File: config.mk
export PLATFORM = ihp-sg13g2
export DESIGN_NAME = bus_uart
export DESIGN_NICKNAME = d
export VERILOG_FILES = /design/src/rtl/bus_uart.sv
export SDC_FILE = /design/constraint.sdc
export NUM_CORES = 1
export LEC_CHECK = 0
export BUFFER_PORTS_ARGS = -buffer_cell sg13g2_buf_2
export CAP_MARGIN = 10
export CORE_AREA = 18 18 175 178
export DETAILED_ROUTE_END_ITERATION = 12
export DIE_AREA = 0 0 193 196
export GPL_TIMING_DRIVEN = 0
export HOLD_SLACK_MARGIN = 0.06
export PLACE_DENSITY_LB_ADDON = 0.05
export SLEW_MARGIN = 25
export SYNTH_ARGS = -nofsm -noshare
export SYNTH_HDL_FRONTEND = slang
export SYNTH_SLANG_ARGS = --single-unit
File: constraint.sdc
create_clock -name clk -period 2.7 [get_ports clk]
set_clock_uncertainty 0.2 [all_clocks]
set_input_delay 0.54 -clock clk [delete_from_list [all_inputs] [get_ports clk]]
set_output_delay 0.54 -clock clk [all_outputs]
set_load 0.01 [all_outputs]
File: src/rtl/bus_uart.sv
// rtl/bus_uart.sv - memory-mapped 8N1 UART bus slave
//
// Ports:
//   clk, rst      system clock, asynchronous active-high reset
//   din, addr, we bus write data, word address (addr[1:0] decoded), write enable
//   dout          registered read data, one-cycle latency
//   uart_rx       asynchronous serial input, idle high
//   uart_tx       registered serial output, idle high
// Register map: 0 TXDATA, 1 RXDATA (RO), 2 STATUS, 3 DIV.
module bus_uart #(
  parameter int DW      = 16,
  parameter int AW      = 12,
  parameter int DIV_RST = 434
) (
  input  logic          clk,
  input  logic          rst,
  input  logic [DW-1:0] din,
  input  logic [AW-1:0] addr,
  input  logic          we,
  output logic [DW-1:0] dout,
  input  logic          uart_rx,
  output logic          uart_tx
);

  localparam logic [1:0] TX_IDLE  = 2'd0;
  localparam logic [1:0] TX_START = 2'd1;
  localparam logic [1:0] TX_DATA  = 2'd2;
  localparam logic [1:0] TX_STOP  = 2'd3;

  localparam logic [1:0] RX_IDLE  = 2'd0;
  localparam logic [1:0] RX_START = 2'd1;
  localparam logic [1:0] RX_DATA  = 2'd2;
  localparam logic [1:0] RX_STOP  = 2'd3;

  logic [15:0] div;
  logic [15:0] period;
  logic [15:0] half;
  logic [7:0]  tx_data;
  logic [7:0]  rx_data;
  logic        rx_valid;
  logic        rx_overrun;
  logic        frame_err;

  logic [1:0]  tx_state;
  logic [15:0] tx_cnt;
  logic [2:0]  tx_bit;

  logic [1:0]  rx_state;
  logic [15:0] rx_cnt;
  logic [2:0]  rx_bit;
  logic [7:0]  rx_shift;
  logic        rx_s1;
  logic        rx_s2;
  logic        rx_d;

  logic        tx_busy;
  logic        rx_done;
  logic        wr_tx;
  logic        wr_stat;
  logic        wr_div;
  logic        unused_addr;

  // Bit periods shorter than 4 clocks are clamped so the half-period
  // start-bit sample point never collapses to zero.
  assign period      = (div < 16'd4) ? 16'd4 : div;
  assign half        = {1'b0, period[15:1]};
  assign tx_busy     = (tx_state != TX_IDLE);
  assign wr_tx       = we && (addr[1:0] == 2'd0) && !tx_busy;
  assign wr_stat     = we && (addr[1:0] == 2'd2);
  assign wr_div      = we && (addr[1:0] == 2'd3);
  assign rx_done     = (rx_state == RX_STOP) && (rx_cnt == 16'd0);
  assign unused_addr = ^addr[AW-1:2];

  // Read path: plain mux of current state, no read side effects.
  always_ff @(posedge clk or posedge rst) begin
    if (rst) begin
      dout <= '0;
    end else begin
      case (addr[1:0])
        2'd0:    dout <= DW'(tx_data);
        2'd1:    dout <= DW'(rx_data);
        2'd2:    dout <= DW'({frame_err, rx_overrun, rx_valid, tx_busy});
        default: dout <= DW'(div);
      endcase
    end
  end

  always_ff @(posedge clk or posedge rst) begin
    if (rst) begin
      div <= 16'(DIV_RST);
    end else if (wr_div) begin
      div <= din[15:0];
    end
  end

  // Transmitter. The counter is reloaded from the live divisor at every
  // bit boundary; uart_tx follows the state one clock later.
  always_ff @(posedge clk or posedge rst) begin
    if (rst) begin
      tx_state <= TX_IDLE;
      tx_cnt   <= '0;
      tx_bit   <= '0;
      tx_data  <= '0;
      uart_tx  <= 1'b1;
    end else begin
      case (tx_state)
        TX_IDLE: begin
          if (wr_tx) begin
            tx_data  <= din[7:0];
            tx_cnt   <= period - 16'd1;
            tx_bit   <= '0;
            tx_state <= TX_START;
          end
        end
        default: begin
          if (tx_cnt != 16'd0) begin
            tx_cnt <= tx_cnt - 16'd1;
          end else begin
            tx_cnt <= period - 16'd1;
            case (tx_state)
              TX_START: tx_state <= TX_DATA;
              TX_DATA: begin
                tx_bit <= tx_bit + 3'd1;
                if (tx_bit == 3'd7) tx_state <= TX_STOP;
              end
              default:  tx_state <= TX_IDLE;
            endcase
          end
        end
      endcase

      case (tx_state)
        TX_START: uart_tx <= 1'b0;
        TX_DATA:  uart_tx <= tx_data[tx_bit];
        default:  uart_tx <= 1'b1;
      endcase
    end
  end

  // Receiver. rx_d holds the previous synchronized sample for edge detect.
  always_ff @(posedge clk or posedge rst) begin
    if (rst) begin
      rx_s1    <= 1'b1;
      rx_s2    <= 1'b1;
      rx_d     <= 1'b1;
      rx_state <= RX_IDLE;
      rx_cnt   <= '0;
      rx_bit   <= '0;
      rx_shift <= '0;
    end else begin
      rx_s1 <= uart_rx;
      rx_s2 <= rx_s1;
      rx_d  <= rx_s2;
      case (rx_state)
        RX_IDLE: begin
          if (rx_d && !rx_s2) begin
            rx_cnt   <= half - 16'd1;
            rx_state <= RX_START;
          end
        end
        RX_START: begin
          if (rx_cnt != 16'd0) begin
            rx_cnt <= rx_cnt - 16'd1;
          end else if (rx_s2) begin
            rx_state <= RX_IDLE;
          end else begin
            rx_cnt   <= period - 16'd1;
            rx_bit   <= '0;
            rx_state <= RX_DATA;
          end
        end
        RX_DATA: begin
          if (rx_cnt != 16'd0) begin
            rx_cnt <= rx_cnt - 16'd1;
          end else begin
            rx_shift <= {rx_s2, rx_shift[7:1]};
            rx_cnt   <= period - 16'd1;
            rx_bit   <= rx_bit + 3'd1;
            if (rx_bit == 3'd7) rx_state <= RX_STOP;
          end
        end
        default: begin
          // Leave at the stop midpoint so a new start edge in the rest of
          // the stop bit is still caught.
          if (rx_cnt != 16'd0) rx_cnt <= rx_cnt - 16'd1;
          else rx_state <= RX_IDLE;
        end
      endcase
    end
  end

  // Status flags: W1C from software, hardware set takes priority.
  always_ff @(posedge clk or posedge rst) begin
    if (rst) begin
      rx_data    <= '0;
      rx_valid   <= 1'b0;
      rx_overrun <= 1'b0;
      frame_err  <= 1'b0;
    end else begin
      if (rx_done) rx_data <= rx_shift;
      rx_valid   <= (rx_valid   & ~(wr_stat & din[1])) | rx_done;
      rx_overrun <= (rx_overrun & ~(wr_stat & din[2])) | (rx_done & rx_valid);
      frame_err  <= (frame_err  & ~(wr_stat & din[3])) | (rx_done & ~rx_s2);
    end
  end

endmodule

Yosys cells after proc, flatten, opt, wreduce, memory -nomap -nowiden. Cells that the tools add are included.

$add $sub $neg: 6. Order comparisons: 2. Equality and inequality tests: 20. Muxes and demuxes: 34. Bitwise operators: 16. Reductions and logical operators: 25.

Operator list (number): 2-to-1 mux 16 bit (9); case mux 16 bit (3 select lines) (2); subtractor 16 x 1 -> 16 bit, second input constant (3); nonzero test 16 bit (2); 2-to-1 mux 3 bit (7); 2-to-1 mux 2 bit (10); logical NOT 16 bit (1); < comparator 16 x 3 -> 1 bit, second input constant (1); subtractor 15 x 1 -> 16 bit, second input constant (1); inequality test 2 bit, second input constant (6); == test 2 bit, second input constant (5); AND reduction 3 bit (3); AND 1 bit (8); adder 3 x 1 -> 3 bit, second input constant (2); == test 2 x 1 -> 1 bit, second input constant (3); == test 3 bit, second input constant (2); logical AND 1 bit (6); logical NOT 2 bit (3); case mux 2 bit (3 select lines) (1); case mux 3 bit (2 select lines) (1); nonzero test 2 bit (3); NOT 1 bit (5); AND reduction 5 bit (1); < comparator 3 x 4 -> 1 bit, second input constant (1); 12 further kinds (17).

Bits in registers: 105. Output and inout port bits: 17.

Logic depth before layout (Yosys ltp).
Depth after elaboration: 6. Gate-level depth with buffers: 9.

Worst setup path after synthesis. OpenSTA, ideal clock, no wires.

Kind: input to register. Start point: input port addr[0]. End point: register div[0]. Library setup time: 119 ps. Data arrival time: 1351 ps. Setup slack: 1030 ps. Cell stages on the path: 6. Path buffers: 3. Cell sequence: buf_1 and2_1 buf_1 nand2_1 buf_2 mux2_1.

Cells in the longest elaborated chain, start to end: 2.

Ends and longest elaborated chain: start, declared (line 18) `input logic [AW-1:0] addr,`; == test 2 bit (line 70) `assign wr_div = we && (addr[1:0] == 2'd3);`; logical AND 1 bit (line 70); end signal, assigned (line 90) `div <= 16'(DIV_RST);`; end signal, assigned (line 92) `div <= din[15:0];`; end, declared (line 35) `logic [15:0] div;`.

No other way between the ends. A chain may end at the register's enable or synchronous reset.

Worst setup path after layout.
Start point: input port addr[0]. End point: register div[11].

The elaborated chain is that of the path after synthesis.

==> flow_summary.yaml <==
run_status:
  status: "complete, but fails checks"
  failed_checks: "fanout limit"
placed_design:
  placed_area_sq_um: 11630
  dp_hpwl_mm: 18.56
  gp_congestion: 0.4847
  dp.cells: 731
  io_buffers: 38
detailed_routing:
  dr.pass1.iters: 5
  avgViaCountPerCell: 6.824
  drt_iter0_markers: 477
  drt-total-wl_mm: 23.88
  wl_per_cell_um: 31.55
  drc: 0
  antenna_left: 0
  via_count: 5166
final_layout:
  final_area_sq_um: 12450
  fin_nets: 784
  stdcell_count: 757
  area_growth_pct: 13.77
  finish.utilization: 0.5013
  drive_above_1_share: 0.1453
  num_antenna_cells: 0
pwr:
  irDropWorstVdd_uv: 4820
  pwr-share-seq: 0.537
  p_leak_uw: 0.8423
  share_comb_of_total_power: 0.157
  power_density_nw_per_um2: 360.7
  p_int_uw: 3503
  clkPwrFrac: 0.306
  power_uw: 4493
  switching_power_uw: 989.2
  netSwitchingFraction: 0.2202
timing:
  rsz0062_at_grt: "false"
  setup_viol: 0
  drv_fanout: 1
  tns_ns: 0
  fmax_mhz: 475.4
  period_minus_slack_ns: 2.103
  drv_slew: 0
  finalCritPeriodShare: 0.7790
  worst_slew_pin_slew_ns: 0.3657
  slew_headroom: 0.8542
  final_hold_viol_count: 0
synth:
  syn_nets: 678
  ys_ff_latch: 105
  ys_seq_area_frac: 0.4699
  synth_cells: 646
  syn_avg_cell_area_sq_um: 16.94
  synth.cell_area_sq_um: 10950
  ys_warn_count: 1
  ys_types: 38
global_routing:
  grt_max_degree: 17
  grt_pass1_vias: 5316
  grt_usage: 0.08640
  antenna_found_initial: 0
  grt_pass1_wl_mm: 36.92
  grt-ovfl-total: 0
worst_setup_path:
  r2r_start: "div[3]"
  worstSetupPathType: "in -> reg"
  crit_path_end_kind: "flip-flop"
  path_max_fanout: 8
  arrival_ns: 2.09
  slowest_delay_ns: 0.24
  required_ns: 2.68
  critical-path-top-delay-family: "buffers and inverters"
  worstSetupStartpointType: "input port"
  cp_slowest_cell: "buf_1"
  cp-startpoint: "addr[0]"
  cpMostUsedCell: "buf_1"
  path_cells: "buf_2 > buf_1 > buf_1 > and2_1 > buf_1 > buf_1 > nand2_1 > buf_2 > buf_1 > mux2_1"
  path_buf_inv: 7
flow_run:
  cap_violations: 0
floorplanning:
  placementRows: 42
  core_sq_um: 24840
  io_pins: 49
  die_w_um: 193
  start_util: 0.4406
  nWellTaps: 0
  die_h_um: 196
  die_area_sq_um: 37830
worst_hold_path:
  hp-start: "rx_cnt[9]"
  min_path_type: "reg -> reg"
clocking:
  tritoncts: "done"
  clkSinkCount: 105
  clock_latency_ns: 0.30
  clock_path_buffers: 2
  cts_buffers: 17
  clkTransAtPathRegs_ns: 0.03
  cts_setup_buffers: 0
  htreeDepth: 4
  root_buffer: "buf_8"
-- placed cells by master (no fill, tap or decap), types with 9 or more instances in the layout --
master      n
dfrbpq_1  105
o21ai_1    71
buf_1      67
buf_2      54
nor2_1     45
mux2_1     41
nand2_1    40
inv_1      35
a21oi_1    33
nand3_1    26
nor3_1     24
nand2b_1   19
and2_1     17
buf_16     17
a22oi_1    17
a221oi_1   16
buf_4      13
or2_1      10
nor4_1     10
nand4_1     9
-- flip-flops by register name, summed over array words and instances (netlist names), 2 cells and up --
| register | count |
|---|---|
| div | 16 |
| dout | 16 |
| rx_cnt | 16 |
| tx_cnt | 16 |
| rx_data | 8 |
| rx_shift | 8 |
| tx_data | 8 |
| rx_bit | 3 |
| tx_bit | 3 |
| rx_state | 2 |
| tx_state | 2 |
-- power groups by stage --
stage               Combinational [uW]  Sequential, uW  Clock (uW)
floorplan                          488            2410           0
global placement                   670            2430           0
detailed placement                 703            2430           0
CTS                                706            2410        1400
global route                       784            2430        1450
finish                             707            2410        1370
-- routing by layer --
| metal | global-route usage | wire [um] |
|---|---|---|
| Metal5 | 0 | 0 |
| Metal4 | 0.0008078 | 808 |
| Metal3 | 0.1421 | 10910 |
| Metal2 | 0.2087 | 12160 |
-- stage by stage --
stage	setup slack, ns	hold slack [ns]
floorplan	0.8333	-0.01642
global placement	0.3656	-0.01477
detailed placement	0.2171	-0.01354
CTS	0.5276	0.08941
global route	0.4405	0.1014
finish	0.5967	0.08420
-- worst reg2reg max path, delay by kind of cell (launching register included) --
kind / cells / stage delay (ns)
AND/OR/NAND/NOR: 3 / 0.57
XOR/XNOR: 1 / 0.17
buffers and inverters: 4 / 0.49
AO/OA/AOI/OAI: 2 / 0.27
flip-flops: 1 / 0.18
-- final timing paths --
check                              to  slack [ns]  cells past startpoint
hold reg to reg             rx_cnt[9]        0.08                      2
max in group asynchronous     dout[7]        1.22                      5
setup / recovery              div[11]        0.60                     10
setup reg to reg           rx_cnt[10]        0.68                     10
min in group asynchronous        rx_d        0.45                      3
hold / removal              rx_cnt[9]        0.08                      2
-- cells in the mapped netlist --
library cell  count  area share
nor2b_1           8      0.0066
nand4_1           9      0.0090
or4_2             1      0.0015
a21oi_2           4      0.0053
inv_1            29       0.014
xnor2_1           8       0.011
nor3_2            3      0.0045
or2_1            10      0.0083
nor2_1           45       0.030
buf_1            20       0.013
buf_8             3      0.0065
nand2b_1         19       0.016
and2_1           17       0.014
a21o_1            8      0.0093
nand2_2           1     0.00099
nor4_2            6       0.012
nand2_1          40       0.027
nor2_2            5      0.0050
buf_4            13       0.017
and3_1            2      0.0023
xor2_1            6      0.0080
mux2_1           41       0.068
nand3_1          26       0.022
nor4_1           10      0.0099
nand3b_1          7      0.0081
a21oi_1          33       0.027
buf_2            16       0.013
dfrbpq_1        105        0.47
a22oi_1          17       0.017
o21ai_1          71       0.059
and4_1            2      0.0027
nor3_1           24       0.020
or3_1             8      0.0093
mux4_1            6       0.021
inv_2             1     0.00066
buf_16            1      0.0041
or4_1             5      0.0066
a221oi_1         16       0.021
-- cell families after synthesis --
kind of cell	synth area share
AO/OA/AOI/OAI	0.1389
XOR/XNOR	0.01857
buffers and inverters	0.06946
flip-flops	0.4699
multiplexers	0.08885
AND/OR/NAND/NOR	0.2143
-- final cells by class --
type | instances | area (sq um)
buffer | 53 | 595.1
clock inverter | 7 | 38.10
inverter | 30 | 166.9
clock buffer | 17 | 749.3
timing repair buffer | 87 | 718.5
multi-input combinational | 458 | 5042
fill | 1444 | 12390
sequential | 105 | 5144
-- what timing repair did --
| item | in CTS | in global routing |
|---|---|---|
| gates resized for setup | 0 | 0 |
| hold endpoints to repair | 2 | 0 |
| hold buffers | 2 | 0 |
Note: power is estimated with default switching activity, not from simulation.
